[src/rtl/mips_pkg.sv]
// Shared definitions for the MIPS execute-stage multiply/divide unit:
// operation encodings, FSM states, iteration count and sign helpers.
package mips_pkg;

    typedef enum logic [2:0] {
        OP_MULT  = 3'b000,
        OP_MULTU = 3'b001,
        OP_DIV   = 3'b010,
        OP_DIVU  = 3'b011,
        OP_MTHI  = 3'b100,
        OP_MTLO  = 3'b101,
        OP_NOP0  = 3'b110,
        OP_NOP1  = 3'b111
    } muldiv_op_t;

    typedef enum logic [1:0] {
        IDLE = 2'd0,
        ITER = 2'd1,
        FIX  = 2'd2
    } muldiv_state_t;

    localparam int MULDIV_ITERS = 32;

    // Counter value of the final radix-2 step.
    localparam logic [5:0] MULDIV_LAST_ITER = 6'(MULDIV_ITERS - 1);

    // Two's-complement negate a 32-bit value when neg is set.
    function automatic logic [31:0] cond_neg32(input logic [31:0] v, input logic neg);
        logic [31:0] r;
        if (neg) begin
            r = (~v) + 32'd1;
        end else begin
            r = v;
        end
        return r;
    endfunction

    // Two's-complement negate a 64-bit value when neg is set.
    function automatic logic [63:0] cond_neg64(input logic [63:0] v, input logic neg);
        logic [63:0] r;
        if (neg) begin
            r = (~v) + 64'd1;
        end else begin
            r = v;
        end
        return r;
    endfunction

endpackage

[src/rtl/muldiv_step.sv]
// One radix-2 iteration of the multiply/divide datapath.
// Multiply: shift-add, multiplier bits consumed LSB first from sh_i,
//           product high half in acc, low half shifted into sh.
// Divide:   restoring division, dividend bits consumed MSB first from sh_i,
//           quotient bits shifted into sh, partial remainder in acc.
module muldiv_step
    import mips_pkg::*;
(
    input  logic        is_div,
    input  logic [32:0] acc_i,
    input  logic [31:0] sh_i,
    input  logic [31:0] operand_i,
    output logic [32:0] acc_o,
    output logic [31:0] sh_o
);

    logic [31:0] addend_s;
    logic [32:0] sum_s;
    logic [32:0] shifted_s;
    logic [33:0] diff_s;

    // Compute both candidate step results and select by operation.
    always_comb begin
        if (sh_i[0]) begin
            addend_s = operand_i;
        end else begin
            addend_s = 32'd0;
        end
        // acc_i[32] is always clear between steps, so the sum fits 33 bits.
        sum_s     = acc_i + {1'b0, addend_s};
        shifted_s = {acc_i[31:0], sh_i[31]};
        diff_s    = {1'b0, shifted_s} - {2'b00, operand_i};

        if (is_div) begin
            if (diff_s[33]) begin
                // Trial subtract borrowed: restore, quotient bit 0.
                acc_o = shifted_s;
                sh_o  = {sh_i[30:0], 1'b0};
            end else begin
                acc_o = diff_s[32:0];
                sh_o  = {sh_i[30:0], 1'b1};
            end
        end else begin
            acc_o = {1'b0, sum_s[32:1]};
            sh_o  = {sum_s[0], sh_i[31:1]};
        end
    end

endmodule

[src/rtl/mult_div_unit.sv]
// Iterative multiply/divide unit with architectural HI/LO registers.
// MULT/MULTU/DIV/DIVU take 33 cycles from the accepting edge to the HI/LO
// update; MTHI/MTLO write in a single cycle. A new operation may be
// accepted on the same edge that writes the previous result (FIX state).
module mult_div_unit
    import mips_pkg::*;
(
    input  logic        clk,
    input  logic        reset,
    input  logic        start,
    input  logic [2:0]  op,
    input  logic [31:0] a,
    input  logic [31:0] b,
    output logic        busy,
    output logic        done,
    output logic [31:0] hi,
    output logic [31:0] lo
);

    muldiv_state_t state_q, state_d;
    logic [5:0]    cnt_q, cnt_d;
    logic          is_div_q, is_div_d;
    logic          sign_a_q, sign_a_d;
    logic          sign_b_q, sign_b_d;
    logic          b_zero_q, b_zero_d;
    logic [31:0]   operand_q, operand_d;
    logic [32:0]   acc_q, acc_d;
    logic [31:0]   sh_q, sh_d;
    logic [31:0]   hi_q, hi_d;
    logic [31:0]   lo_q, lo_d;
    logic          busy_q, busy_d;
    logic          done_q, done_d;

    muldiv_op_t    op_s;
    logic          can_start_s;
    logic          accept_s;
    logic          mthi_s;
    logic          mtlo_s;
    logic          op_signed_s;
    logic          in_sign_a_s;
    logic          in_sign_b_s;
    logic [32:0]   step_acc_s;
    logic [31:0]   step_sh_s;
    logic [63:0]   prod_s;
    logic [31:0]   quo_s;
    logic [31:0]   rem_s;
    logic [31:0]   res_hi_s;
    logic [31:0]   res_lo_s;

    muldiv_step u_step (
        .is_div    (is_div_q),
        .acc_i     (acc_q),
        .sh_i      (sh_q),
        .operand_i (operand_q),
        .acc_o     (step_acc_s),
        .sh_o      (step_sh_s)
    );

    // Decode the request: start is only honoured when not iterating.
    always_comb begin
        op_s        = muldiv_op_t'(op);
        can_start_s = start && (state_q != ITER);
        accept_s    = 1'b0;
        mthi_s      = 1'b0;
        mtlo_s      = 1'b0;
        op_signed_s = 1'b0;
        case (op_s)
            OP_MULT:  begin accept_s = can_start_s; op_signed_s = 1'b1; end
            OP_MULTU: begin accept_s = can_start_s; end
            OP_DIV:   begin accept_s = can_start_s; op_signed_s = 1'b1; end
            OP_DIVU:  begin accept_s = can_start_s; end
            OP_MTHI:  begin mthi_s = can_start_s; end
            OP_MTLO:  begin mtlo_s = can_start_s; end
            default:  begin accept_s = 1'b0; end
        endcase
        in_sign_a_s = op_signed_s & a[31];
        in_sign_b_s = op_signed_s & b[31];
    end

    // Next-state logic.
    always_comb begin
        case (state_q)
            IDLE, FIX: begin
                if (accept_s) begin
                    state_d = ITER;
                end else begin
                    state_d = IDLE;
                end
            end
            ITER: begin
                if (cnt_q == MULDIV_LAST_ITER) begin
                    state_d = FIX;
                end else begin
                    state_d = ITER;
                end
            end
            default: state_d = IDLE;
        endcase
    end

    // FSM outputs, registered: busy while iterating, done after the FIX edge.
    always_comb begin
        busy_d = (state_d == ITER);
        done_d = (state_q == FIX);
    end

    // Operand latch on accept, one datapath step per ITER cycle.
    always_comb begin
        is_div_d  = is_div_q;
        sign_a_d  = sign_a_q;
        sign_b_d  = sign_b_q;
        b_zero_d  = b_zero_q;
        operand_d = operand_q;
        acc_d     = acc_q;
        sh_d      = sh_q;
        cnt_d     = cnt_q;
        if (accept_s) begin
            is_div_d  = op[1];
            sign_a_d  = in_sign_a_s;
            sign_b_d  = in_sign_b_s;
            b_zero_d  = (b == 32'd0);
            sh_d      = cond_neg32(a, in_sign_a_s);
            operand_d = cond_neg32(b, in_sign_b_s);
            acc_d     = 33'd0;
            cnt_d     = 6'd0;
        end else if (state_q == ITER) begin
            acc_d = step_acc_s;
            sh_d  = step_sh_s;
            cnt_d = cnt_q + 6'd1;
        end else begin
            cnt_d = cnt_q;
        end
    end

    // Sign fix-up of the magnitude result; division by zero forces LO to all ones.
    always_comb begin
        prod_s = cond_neg64({acc_q[31:0], sh_q}, sign_a_q ^ sign_b_q);
        quo_s  = cond_neg32(sh_q, sign_a_q ^ sign_b_q);
        rem_s  = cond_neg32(acc_q[31:0], sign_a_q);
        if (is_div_q) begin
            res_hi_s = rem_s;
            if (b_zero_q) begin
                res_lo_s = 32'hFFFF_FFFF;
            end else begin
                res_lo_s = quo_s;
            end
        end else begin
            res_hi_s = prod_s[63:32];
            res_lo_s = prod_s[31:0];
        end
    end

    // HI/LO update: result at the FIX edge; a same-edge MTHI/MTLO is younger and wins.
    always_comb begin
        if (mthi_s) begin
            hi_d = a;
        end else if (state_q == FIX) begin
            hi_d = res_hi_s;
        end else begin
            hi_d = hi_q;
        end
        if (mtlo_s) begin
            lo_d = a;
        end else if (state_q == FIX) begin
            lo_d = res_lo_s;
        end else begin
            lo_d = lo_q;
        end
    end

    // State and datapath registers with synchronous reset.
    always_ff @(posedge clk) begin
        if (reset) begin
            state_q   <= IDLE;
            cnt_q     <= 6'd0;
            is_div_q  <= 1'b0;
            sign_a_q  <= 1'b0;
            sign_b_q  <= 1'b0;
            b_zero_q  <= 1'b0;
            operand_q <= 32'd0;
            acc_q     <= 33'd0;
            sh_q      <= 32'd0;
            hi_q      <= 32'd0;
            lo_q      <= 32'd0;
            busy_q    <= 1'b0;
            done_q    <= 1'b0;
        end else begin
            state_q   <= state_d;
            cnt_q     <= cnt_d;
            is_div_q  <= is_div_d;
            sign_a_q  <= sign_a_d;
            sign_b_q  <= sign_b_d;
            b_zero_q  <= b_zero_d;
            operand_q <= operand_d;
            acc_q     <= acc_d;
            sh_q      <= sh_d;
            hi_q      <= hi_d;
            lo_q      <= lo_d;
            busy_q    <= busy_d;
            done_q    <= done_d;
        end
    end

    assign busy = busy_q;
    assign done = done_q;
    assign hi   = hi_q;
    assign lo   = lo_q;

endmodule
[config.mk]
export PLATFORM = ihp-sg13g2
export DESIGN_NAME = mult_div_unit
export DESIGN_NICKNAME = d
export VERILOG_FILES = /design/src/rtl/mips_pkg.sv /design/src/rtl/muldiv_step.sv /design/src/rtl/mult_div_unit.sv
export SDC_FILE = /design/constraint.sdc
export NUM_CORES = 1
export LEC_CHECK = 0
export BUFFER_PORTS_ARGS = -buffer_cell sg13g2_buf_4
export CAP_MARGIN = 25
export CORE_ASPECT_RATIO = 1.75
export CORE_UTILIZATION = 57
export DETAILED_ROUTE_END_ITERATION = 8
export PLACE_DENSITY = 0.79
export SYNTH_ARGS = -nofsm -noshare
export SYNTH_HDL_FRONTEND = slang
export SYNTH_SLANG_ARGS = --single-unit
[constraint.sdc]
create_clock -name clk -period 3 [get_ports clk]
set_clock_uncertainty 0.2 [all_clocks]
set_input_delay 0.6 -clock clk [delete_from_list [all_inputs] [get_ports clk]]
set_output_delay 0.6 -clock clk [all_outputs]
set_load 0.05 [all_outputs]
==> out/qor.txt, run 1 <==
Metal3 WL -> 28.5 mm
Hold_sp -> cnt_q[5]
Distinct cells, synth -> 38
Comb pwr share -> 0.165
Status -> complete, but fails checks
ANT cells -> 0
Crit share post-route -> 0.993
Synth Area per Inst -> 12.2 µm²
Highest Clock Rate -> 336 MHz
CTS Buffer Depth -> 3
CTS clk-pin slew, worst paths -> 20 ps
CTS HTree Levels -> 5
Largest net degree at the start of global routing -> 17
IO Count -> 136
Synth area leaders -> dfrbpq_1, o21ai_1, xnor2_1
Flops & latches, synth -> 174
Chip Width -> 208 µm
Area delta synth->final -> 21.4%
DR DRC count -> 0
Fin nets -> 2923
Starting DRT DRC Count -> 1984
Max cap viols -> 0
Power Density -> 223 nW/µm²
Setup WS post-layout -> 22.2 ps
Worst Tran Pin Value -> 799 ps
First-pass GRT wire length -> 118 mm
Wire length on Metal4 -> 11.0 mm
Top_reg_cell synth -> dfrbpq_1
Clk Latency, worst-skew pair -> 300 ps
Switching Fraction -> 0.228
Crit. End Element -> flop
Net Switching -> 0.00183 W
Filler cells -> 2542
TritonRoute pass-1 iters -> 5
Fraction of layout cells with a size suffix above 1 -> 0.109
Port Buffers -> 135
Max-slew violation count -> 0
Hold Fails Final Rpt -> 0
Post-route non-filler standard cell count -> 2865
Final core occ -> 0.702
Pins over their fanout limit -> 1
Most frequent cells in the layout -> buf_1, o21ai_1, nand2_1
Seq/Total Area, Yosys -> 0.287
Slowest CP cell -> a22oi_1
Total Routed Length -> 79.2 mm
Placer Congestion -> 0.572
Die height -> 337 µm
Core Box Area -> 51300 µm²
CP Cell Sequence -> nand2b_1, a221oi_1, nor4_2, o21ai_1, nand3_1, a21oi_2, a21o_2, nand3_1, a22oi_1, o21ai_1, buf_1, buf_1, buf_1, buf_1, buf_1, buf_1, buf_1, buf_1, buf_1, nand3_1, xnor2_1, a221oi_1
ANT nets after route -> 0
Delay of the slowest critical-path stage -> 250 ps
Critical Path Most Common Cell -> buf_1
Number of global-route vias before repair -> 16900
Initial core utilization -> 0.579
Worst setup startpoint -> sh_q[31]
Clk root buf -> buf_16
Routed len/inst -> 27.6 µm
Yosys warnings -> 1
CP startpoint kind -> flop
P_leak -> 1170 nW
CTS Buf Count -> 49
Failing checks -> max-fanout violations
Post-Syn Area -> 29700 µm²
WP data arrival -> 2930 ps
Setup Viol. Count Final -> 0
DP Cell Count -> 2743
Top sig layer -> Metal5
Mapped Cells -> 2427
Initial antenna violation count -> 0
RR Startpoint -> sh_q[31]
Congestion Overflow GR -> 0
Tap Cells -> 0
Setup slack at placement -> -289 ps
Gr usage total -> 0.146
Worst hold path class -> reg -> reg
CP Max Fanout -> 4
Seq pwr share -> 0.420
Clock power frac -> 0.415
Wire length on Metal2 -> 39.6 mm
RSZ-0062 raised after global routing -> yes
Critical path class -> reg -> reg
Clock sinks -> 174
Die area -> 69900 µm²
WP buf/inv -> 9
Worst Path Required -> 2960 ps
Final min period -> 2980 ps
Hold_ws -> 91.1 ps
TritonCTS clock tree -> built
Relative slew slack -> 0.681
Internal power -> 0.00619 W
Via count -> 19000
# rows -> 79
Hold_buf cts -> 0
Area leader, netlist -> dfrbpq_1
Crit path max-delay family -> compound AO/OA/AOI/OAI gates
DPL Wire Length -> 62.9 mm
Tot Pwr -> 0.00802 W
Vias per inst -> 6.64
Synth top area share -> 0.287
Most common cell after layout, fill and taps aside -> buf_1
Max VDD drop -> 9.40 mV
[through the flow]
step | cell area, µm² | TNS (ps)
finish | 36000 | 0
global route | 36000 | -1230
CTS | 35200 | -7.25
detailed placement | 32900 | -2440
global placement | 32900 | -1640
floorplan | 31100 | -400
[sequential cells by signal, indices dropped and copies added, names as in the netlist]
register,flops
acc_q,33
hi,32
lo,32
operand_q,32
sh_q,32
cnt_q,6
state_q,2
b_zero_q,1
done,1
is_div_q,1
sign_a_q,1
sign_b_q,1
[power by group through the flow]
stage          clock network, W  registers [W]  logic, W
2_1_floorplan                 0        0.00335  0.000902
3_3_place_gp                  0        0.00338   0.00120
3_5_place_dp                  0        0.00339   0.00123
4_1_cts                 0.00333        0.00337   0.00124
5_1_grt                 0.00343        0.00338   0.00144
6_report                0.00333        0.00337   0.00133
[metal layers]
layer | GRT usage | vias to the layer above
Metal1 | - | 8998
Metal2 | 0.397 | 8560
Metal3 | 0.188 | 1431
Metal4 | 0.0234 | 25
Metal5 | 0 | -
[cells in the mapped netlist, types with 30 or more instances]
| library cell | count |
|---|---|
| o21ai_1 | 281 |
| nand2_1 | 274 |
| buf_1 | 268 |
| nor2_1 | 252 |
| a21oi_1 | 228 |
| dfrbpq_1 | 174 |
| xnor2_1 | 157 |
| inv_1 | 96 |
| nor3_1 | 88 |
| a221oi_1 | 66 |
| nand2b_1 | 63 |
| nand3_1 | 54 |
| xor2_1 | 53 |
| buf_2 | 44 |
| a22oi_1 | 42 |
| and2_1 | 33 |
| nor2b_1 | 31 |
| nand4_1 | 30 |
[cell families after synthesis]
logic type	after synthesis	synth area share
flip-flops	174	0.287
other	1	0.000244
buffers and inverters	426	0.107
AO/OA/AOI/OAI	646	0.216
AND/OR/NAND/NOR	955	0.279
XOR/XNOR	210	0.103
multiplexers	15	0.00916
[layout make-up]
class / instances / area (µm²) / area share
timing repair buffer: 531 / 5190 / 0.144
sequential: 174 / 8540 / 0.237
multi-input combinational: 1826 / 18200 / 0.505
inverter: 97 / 533 / 0.0148
tie: 174 / 1260 / 0.0350
clock buffer: 49 / 2220 / 0.0617
clock inverter: 14 / 76.2 / 0.00211
[repair_timing]
item	CTS	global route
gates cloned	0	0
gates resized for setup	2	78
pin swaps	2	74
setup buffers	1	60
setup endpoints to repair	5	64
[worst paths after layout]
path,slack (ps),cells after the start,end
worst max-delay path,20,22,acc_q[29]
worst min-delay path,90,1,state_q[1]
worst max register to register,20,22,acc_q[29]
worst min register to register,90,1,state_q[1]
Power figures use the tool's default switching activity.
==> inputs of run 2 (changes only) <==
- CORE_UTILIZATION: 57 -> 60
- RECOVER_POWER: default -> 50
- clock period: 3 -> 3.5 ns (I/O delays scaled with it)
==> run 2 against run 1 <==
Against the previous run: the run still ends with max-fanout violations unresolved; via count shrank 1.9%; cell area decreased by 5.4%; die area fell by 4.3%; final cell count down 4.5%; hold slack better by 23 ps; sequential share of layout area rose by 1.3 points; wire length is 0.59% higher.
==> out/qor.txt, run 2 (synthesis gave the netlist of run 1 again) <==
Worst Tran Pin Value -> 794 ps (was 799 ps)
Routed len/inst -> 29.1 µm (was 27.6 µm)
Starting DRT DRC Count -> 2015 (was 1984)
Core Box Area -> 48800 µm² (was 51300 µm²)
Hold_sp -> cnt_q[5] (unchanged)
Sum Neg Setup Slack -> 0 ps (unchanged)
Area of the multi-input gates -> 18000 µm² (was 18200 µm²)
FF-to-FF setup slack -> 260 ps (was 20 ps)
Tap Cells -> 0 (unchanged)
CTS Buffer Depth -> 3 (unchanged)
Hold Path Sink -> state_q[1] (unchanged)
Hold_ws -> 114 ps (was 91.1 ps)
Delay of the slowest critical-path stage -> 270 ps (was 250 ps)
Chip Width -> 203 µm (was 208 µm)
Most frequent cells in the layout -> buf_1, o21ai_1, nand2_1 (unchanged)
Placer Congestion -> 0.562 (was 0.572)
Crit. End Element -> flop (unchanged)
Status -> complete, but fails checks (unchanged)
IO Count -> 136 (unchanged)
Setup WS post-layout -> 239 ps (was 22.2 ps)
Critical path class -> in -> reg (was reg -> reg)
Relative slew slack -> 0.683 (was 0.681)
FF+latch area -> 8520 µm² (was 8540 µm²)
Worst Path Required -> 3450 ps (was 2960 ps)
Area delta synth->final -> 14.8% (was 21.4%)
Total Routed Length -> 79.7 mm (was 79.2 mm)
Gr usage total -> 0.157 (was 0.146)
Max-slew violation count -> 0 (unchanged)
Clk root buf -> buf_16 (unchanged)
Die area -> 66900 µm² (was 69900 µm²)
Number of global-route vias before repair -> 16600 (was 16900)
Placed inst area -> 32300 µm² (was 32900 µm²)
Fin nets -> 2795 (was 2923)
Setup slack at placement -> 11.4 ps (was -289 ps)
Congestion Overflow GR -> 0 (unchanged)
Initial antenna violation count -> 0 (unchanged)
RR Startpoint -> sh_q[0] (was sh_q[31])
Max reg flops -> 33 (unchanged)
Cell area after layout -> 34100 µm² (was 36000 µm²)
Highest Clock Rate -> 307 MHz
Comb pwr share -> 0.153 (was 0.165)
Clock power frac -> 0.422 (was 0.415)
DR DRC count -> 0 (unchanged)
ANT nets after route -> 0 (unchanged)
Via count -> 18700 (was 19000)
Clk Latency, worst-skew pair -> 300 ps (about the same)
Internal power -> 0.00524 W (was 0.00619 W)
CTS HTree Levels -> 5 (unchanged)
WP data arrival -> 3210 ps (was 2930 ps)
RSZ-0062 raised after global routing -> no (was yes)
Most common cell after layout, fill and taps aside -> buf_1 (unchanged)
Pins over their fanout limit -> 1 (unchanged)
Largest register by flop count -> acc_q (unchanged)
CP Cell Sequence -> buf_1, nor4_1, and4_1, and4_1, and4_1, nand3b_1, nor3_2, nand2b_1, nor4_2, nor2b_1, nor2b_2, nand3b_1, buf_1, nor3_1, nand2b_1, a21oi_1, nor4_2 (was nand2b_1, a221oi_1, nor4_2, o21ai_1, nand3_1, a21oi_2, a21o_2, nand3_1, a22oi_1, o21ai_1, buf_1, buf_1, buf_1, buf_1, buf_1, buf_1, buf_1, buf_1, buf_1, nand3_1, xnor2_1, a221oi_1)
CP Max Fanout -> 6 (was 4)
Switching Fraction -> 0.230 (was 0.228)
Clock sinks -> 174 (unchanged)
ANT cells -> 0 (unchanged)
CTS clk-pin slew, worst paths -> 20 ps (about the same)
Largest net degree at the start of global routing -> 17 (unchanged)
Die height -> 329 µm (was 337 µm)
Failing checks -> max-fanout violations (unchanged)
P_leak -> 1110 nW (was 1170 nW)
FF-to-FF path depth -> 18 (was 22)
Vias per inst -> 6.81 (was 6.64)
CP startpoint kind -> input pin (was flop)
TritonRoute pass-1 iters -> 8 (was 5)
Worst hold path class -> reg -> reg (unchanged)
Fraction of layout cells with a size suffix above 1 -> 0.0559 (was 0.109)
Net Switching -> 0.00156 W (was 0.00183 W)
Initial core utilization -> 0.609 (was 0.579)
Hold_buf cts -> 0 (unchanged)
DPL Wire Length -> 64.0 mm (was 62.9 mm)
Max cap viols -> 0 (unchanged)
Hold Fails Final Rpt -> 0 (unchanged)
# rows -> 77 (was 79)
TritonCTS clock tree -> built (unchanged)
Slowest CP cell -> nor4_1 (was a22oi_1)
Power Density -> 199 nW/µm² (was 223 nW/µm²)
Min-Delay Path Depth -> 1 (unchanged)
Max VDD drop -> 6.72 mV (was 9.40 mV)
Final core occ -> 0.699 (was 0.702)
Final min period -> 3260 ps
Crit share post-route -> 0.932
CTS Buf Count -> 49 (unchanged)
Setup Viol. Count Final -> 0 (unchanged)
Port Buffers -> 135 (unchanged)
WP buf/inv -> 2 (was 9)
Crit path max-delay family -> simple AND/OR/NAND/NOR gates (was compound AO/OA/AOI/OAI gates)
Critical Path Most Common Cell -> and4_1 (was buf_1)
First-pass GRT wire length -> 120 mm (was 118 mm)
Reg2Reg Capture Point -> acc_q[29] (unchanged)
Seq pwr share -> 0.425 (was 0.420)
Filler cells -> 2408 (was 2542)
-- run 2: layout make-up --
type	instances	share of cell area
Multi-Input combinational cell	1826	0.528
Clock buffer	49	0.0652
Tie cell	174	0.0370
Clock inverter	14	0.00223
Timing Repair Buffer	403	0.102
Inverter	97	0.0155
Sequential cell	174	0.250
-- run 2: metrics by stage --
step / power (W) / instances
2_1_floorplan: 0.00364 / 2600
3_3_place_gp: 0.00390 / 2668
3_5_place_dp: 0.00392 / 2668
4_1_cts: 0.00679 / 2731
5_1_grt: 0.00699 / 2737
6_report: 0.00680 / 2737
-- run 2: worst max-delay path by stage --
stage                 start       endpoint  slack (ps)  depth (start not counted)
finish                 a[1]       sh_q[31]         240                         17
global route        sh_q[0]      acc_q[28]           5                         18
detailed placement     b[0]  operand_q[31]          10                         16
CTS                 sh_q[1]         hi[11]         140                         15
floorplan              a[1]       sh_q[30]         180                         20
global placement       b[0]  operand_q[31]          70                         16
-- run 2: metal layers --
metal | track usage | up-vias | routed length [µm]
Metal1 | - | 8734 | -
Metal2 | 0.446 | 8404 | 39900
Metal3 | 0.187 | 1492 | 27800
Metal4 | 0.0304 | 21 | 11800
Metal5 | 0 | - | 130
-- run 2: power groups by stage --
stage                     Sequential, W  Clock (W)  Combinational [W]
after floorplan                 0.00287          0           0.000766
after global placement          0.00291          0           0.000990
after detailed placement        0.00291          0            0.00101
after CTS                       0.00289    0.00287            0.00103
after global routing            0.00290    0.00295            0.00113
final                           0.00289    0.00287            0.00104
-- run 2: what timing repair did --
action	4_1_cts	5_1_grt
setup endpoints to repair	0	35
gates resized for setup	0	4
setup buffers	0	6
==> inputs of run 3 (changes only) <==
- CELL_PAD_IN_SITES_DETAIL_PLACEMENT: default -> 1
- CELL_PAD_IN_SITES_GLOBAL_PLACEMENT: default -> 2
- CORE_UTILIZATION: 60 -> 41
- PLACE_DENSITY: 0.79 -> 0.87
==> run 3 against run 2 <==
Against the previous run: the flow still finishes with violations (max-fanout violations); die area up 39%; first-iteration DRC count down 30%; global-route usage down 3.1 points; sequential power about the same; critical path type unchanged.
==> out/qor.txt, run 3 (synthesis gave the netlist of run 1 again) <==
Hold_ws -> 99.1 ps (was 114 ps)
Die height -> 391 µm (was 329 µm)
Tap Cells -> 0 (unchanged)
IO Count -> 136 (unchanged)
Max VDD drop -> 3.76 mV (was 6.72 mV)
Clock power frac -> 0.422 (about the same)
Largest register by flop count -> acc_q (unchanged)
Crit path max-delay family -> simple AND/OR/NAND/NOR gates (unchanged)
Placer Congestion -> 0.532 (was 0.562)
Switching Fraction -> 0.236 (was 0.230)
Total Routed Length -> 89.6 mm (was 79.7 mm)
Hold_buf cts -> 0 (unchanged)
Routed len/inst -> 32.8 µm (was 29.1 µm)
Critical path class -> in -> reg (unchanged)
# rows -> 93 (was 77)
Seq pwr share -> 0.423 (was 0.425)
Setup Viol. Count Final -> 0 (unchanged)
Most frequent cells in the layout -> buf_1, o21ai_1, nand2_1 (unchanged)
Comb pwr share -> 0.155 (was 0.153)
Core Box Area -> 71400 µm² (was 48800 µm²)
Max reg flops -> 33 (unchanged)
Final min period -> 3290 ps (was 3260 ps)
Fin nets -> 2787 (was 2795)
Worst Path Required -> 3480 ps (was 3450 ps)
Hold Fails Final Rpt -> 0 (unchanged)
Delay of the slowest critical-path stage -> 270 ps (about the same)
CTS HTree Levels -> 5 (unchanged)
Status -> complete, but fails checks (unchanged)
Net Switching -> 0.00162 W (was 0.00156 W)
Internal power -> 0.00524 W (about the same)
Clk root buf -> buf_16 (unchanged)
WP data arrival -> 3270 ps (was 3210 ps)
Wire length on Metal2 -> 49.7 mm (was 39.9 mm)
Relative slew slack -> 0.663 (was 0.683)
Area delta synth->final -> 14.6% (was 14.8%)
Clk Latency, worst-skew pair -> 300 ps (about the same)
Setup WS post-layout -> 211 ps (was 239 ps)
First-pass GRT wire length -> 134 mm (was 120 mm)
Die area -> 93200 µm² (was 66900 µm²)
Fraction of layout cells with a size suffix above 1 -> 0.0590 (was 0.0559)
TritonCTS clock tree -> built (unchanged)
Max-slew violation count -> 0 (unchanged)
Initial antenna violation count -> 0 (unchanged)
DR DRC count -> 0 (unchanged)
Area of the multi-input gates -> 18000 µm² (about the same)
DPL Wire Length -> 73.6 mm (was 64.0 mm)
Failing checks -> max-fanout violations (unchanged)
Wire length on Metal4 -> 6.61 mm (was 11.8 mm)
WP buf/inv -> 1 (was 2)
Port Buffers -> 135 (unchanged)
CTS Buf Count -> 49 (unchanged)
TritonRoute pass-1 iters -> 5 (was 8)
Crit. End Element -> flop (unchanged)
Initial core utilization -> 0.416 (was 0.609)
CP Cell Sequence -> buf_1, nor4_1, and4_1, and4_1, and4_1, nand3b_1, nor3_2, nand2b_1, nor4_2, nor2b_1, nor2b_2, nand3b_1, o21ai_1, xor2_1, a221oi_1, nor2b_1 (was buf_1, nor4_1, and4_1, and4_1, and4_1, nand3b_1, nor3_2, nand2b_1, nor4_2, nor2b_1, nor2b_2, nand3b_1, buf_1, nor3_1, nand2b_1, a21oi_1, nor4_2)
Crit share post-route -> 0.940 (was 0.932)
Largest net degree at the start of global routing -> 17 (unchanged)
CP Max Fanout -> 6 (unchanged)
Chip Width -> 238 µm (was 203 µm)
Filler cells -> 5371 (was 2408)
FF+latch area -> 8530 µm² (was 8520 µm²)
RSZ-0062 raised after global routing -> no (unchanged)
CTS clk-pin slew, worst paths -> 20 ps (about the same)
Max cap viols -> 0 (unchanged)
CP startpoint kind -> input pin (unchanged)
Vias per inst -> 6.61 (was 6.81)
Metal3 WL -> 33.2 mm (was 27.8 mm)
Pins over their fanout limit -> 1 (unchanged)
Power Density -> 201 nW/µm² (was 199 nW/µm²)
Number of global-route vias before repair -> 17500 (was 16600)
Via count -> 18000 (was 18700)
Highest Clock Rate -> 304 MHz (was 307 MHz)
Slowest CP cell -> nor4_1 (unchanged)
P_leak -> 2210 nW (was 1110 nW)
CTS Buffer Depth -> 3 (unchanged)
Gr usage total -> 0.126 (was 0.157)
Setup slack at placement -> -48.4 ps (was 11.4 ps)
Most common cell after layout, fill and taps aside -> buf_1 (unchanged)
ANT cells -> 0 (unchanged)
ANT nets after route -> 0 (unchanged)
Clock sinks -> 174 (unchanged)
Critical Path Most Common Cell -> and4_1 (unchanged)
Congestion Overflow GR -> 0 (unchanged)
Worst hold path class -> reg -> reg (unchanged)
Starting DRT DRC Count -> 1401 (was 2015)
Worst Tran Pin Value -> 845 ps (was 794 ps)
-- run 3: cell count changes in the layout (fill, tap and decap cells not counted), sizes merged --
cell	change
buf	-8
-- run 3: final timing paths --
| path | start | to | slack (ps) | depth (start not counted) |
|---|---|---|---|---|
| worst max-delay path | a[1] | sh_q[30] | 210 | 16 |
| worst min-delay path | cnt_q[5] | state_q[1] | 100 | 1 |
| worst max register to register | sh_q[0] | acc_q[31] | 230 | 18 |
| worst min register to register | cnt_q[5] | state_q[1] | 100 | 1 |
-- run 3: routing by layer --
metal | share of wire | global-route usage | vias up
Metal5 | 0.00090 | 0 | -
Metal3 | 0.37 | 0.161 | 714
Metal1 | - | - | 8737
Metal2 | 0.55 | 0.354 | 8580
Metal4 | 0.074 | 0.0115 | 11
-- run 3: per-stage QoR --
step	TNS, ps	power (W)	utilization	area, µm²	cells
4_1_cts	0	0.00688	0.484	34500	2727
3_3_place_gp	-29.0	0.00394	0.452	32200	2664
2_1_floorplan	0	0.00364	-	31000	2600
3_5_place_dp	-56.4	0.00397	0.452	32200	2664
5_1_grt	0	0.00708	0.477	34000	2729
6_report	0	0.00685	0.477	34000	2729
-- run 3: what timing repair did --
item                       CTS  global route
setup endpoints to repair    0            13
setup buffers                0             2
resized for setup            0             3
-- run 3: layout make-up --
cell class,count,share of cell area
repair buffers,395,0.101
inverters,97,0.0156
clock inverters,14,0.00224
flip-flops and latches,174,0.250
clock buffers,49,0.0653
tie cells,174,0.0371
multi-input cells,1826,0.529
-- run 3: worst reg2reg max path: cells and delay by family, from the launching register on --
family                 cells  stage delay, ps
AO/OA/AOI/OAI              8            1270
XOR/XNOR                   1              70
buffers and inverters      5             810
flip-flops                 1             250
AND/OR/NAND/NOR            4             530
-- run 3: power by group through the flow --
stage	Clock [W]	Sequential, W	Combinational (W)
detailed placement	0	0.00292	0.00105
CTS	0.00292	0.00290	0.00106
global route	0.00301	0.00291	0.00116
global placement	0	0.00291	0.00103
finish	0.00290	0.00290	0.00106
floorplan	0	0.00287	0.000766
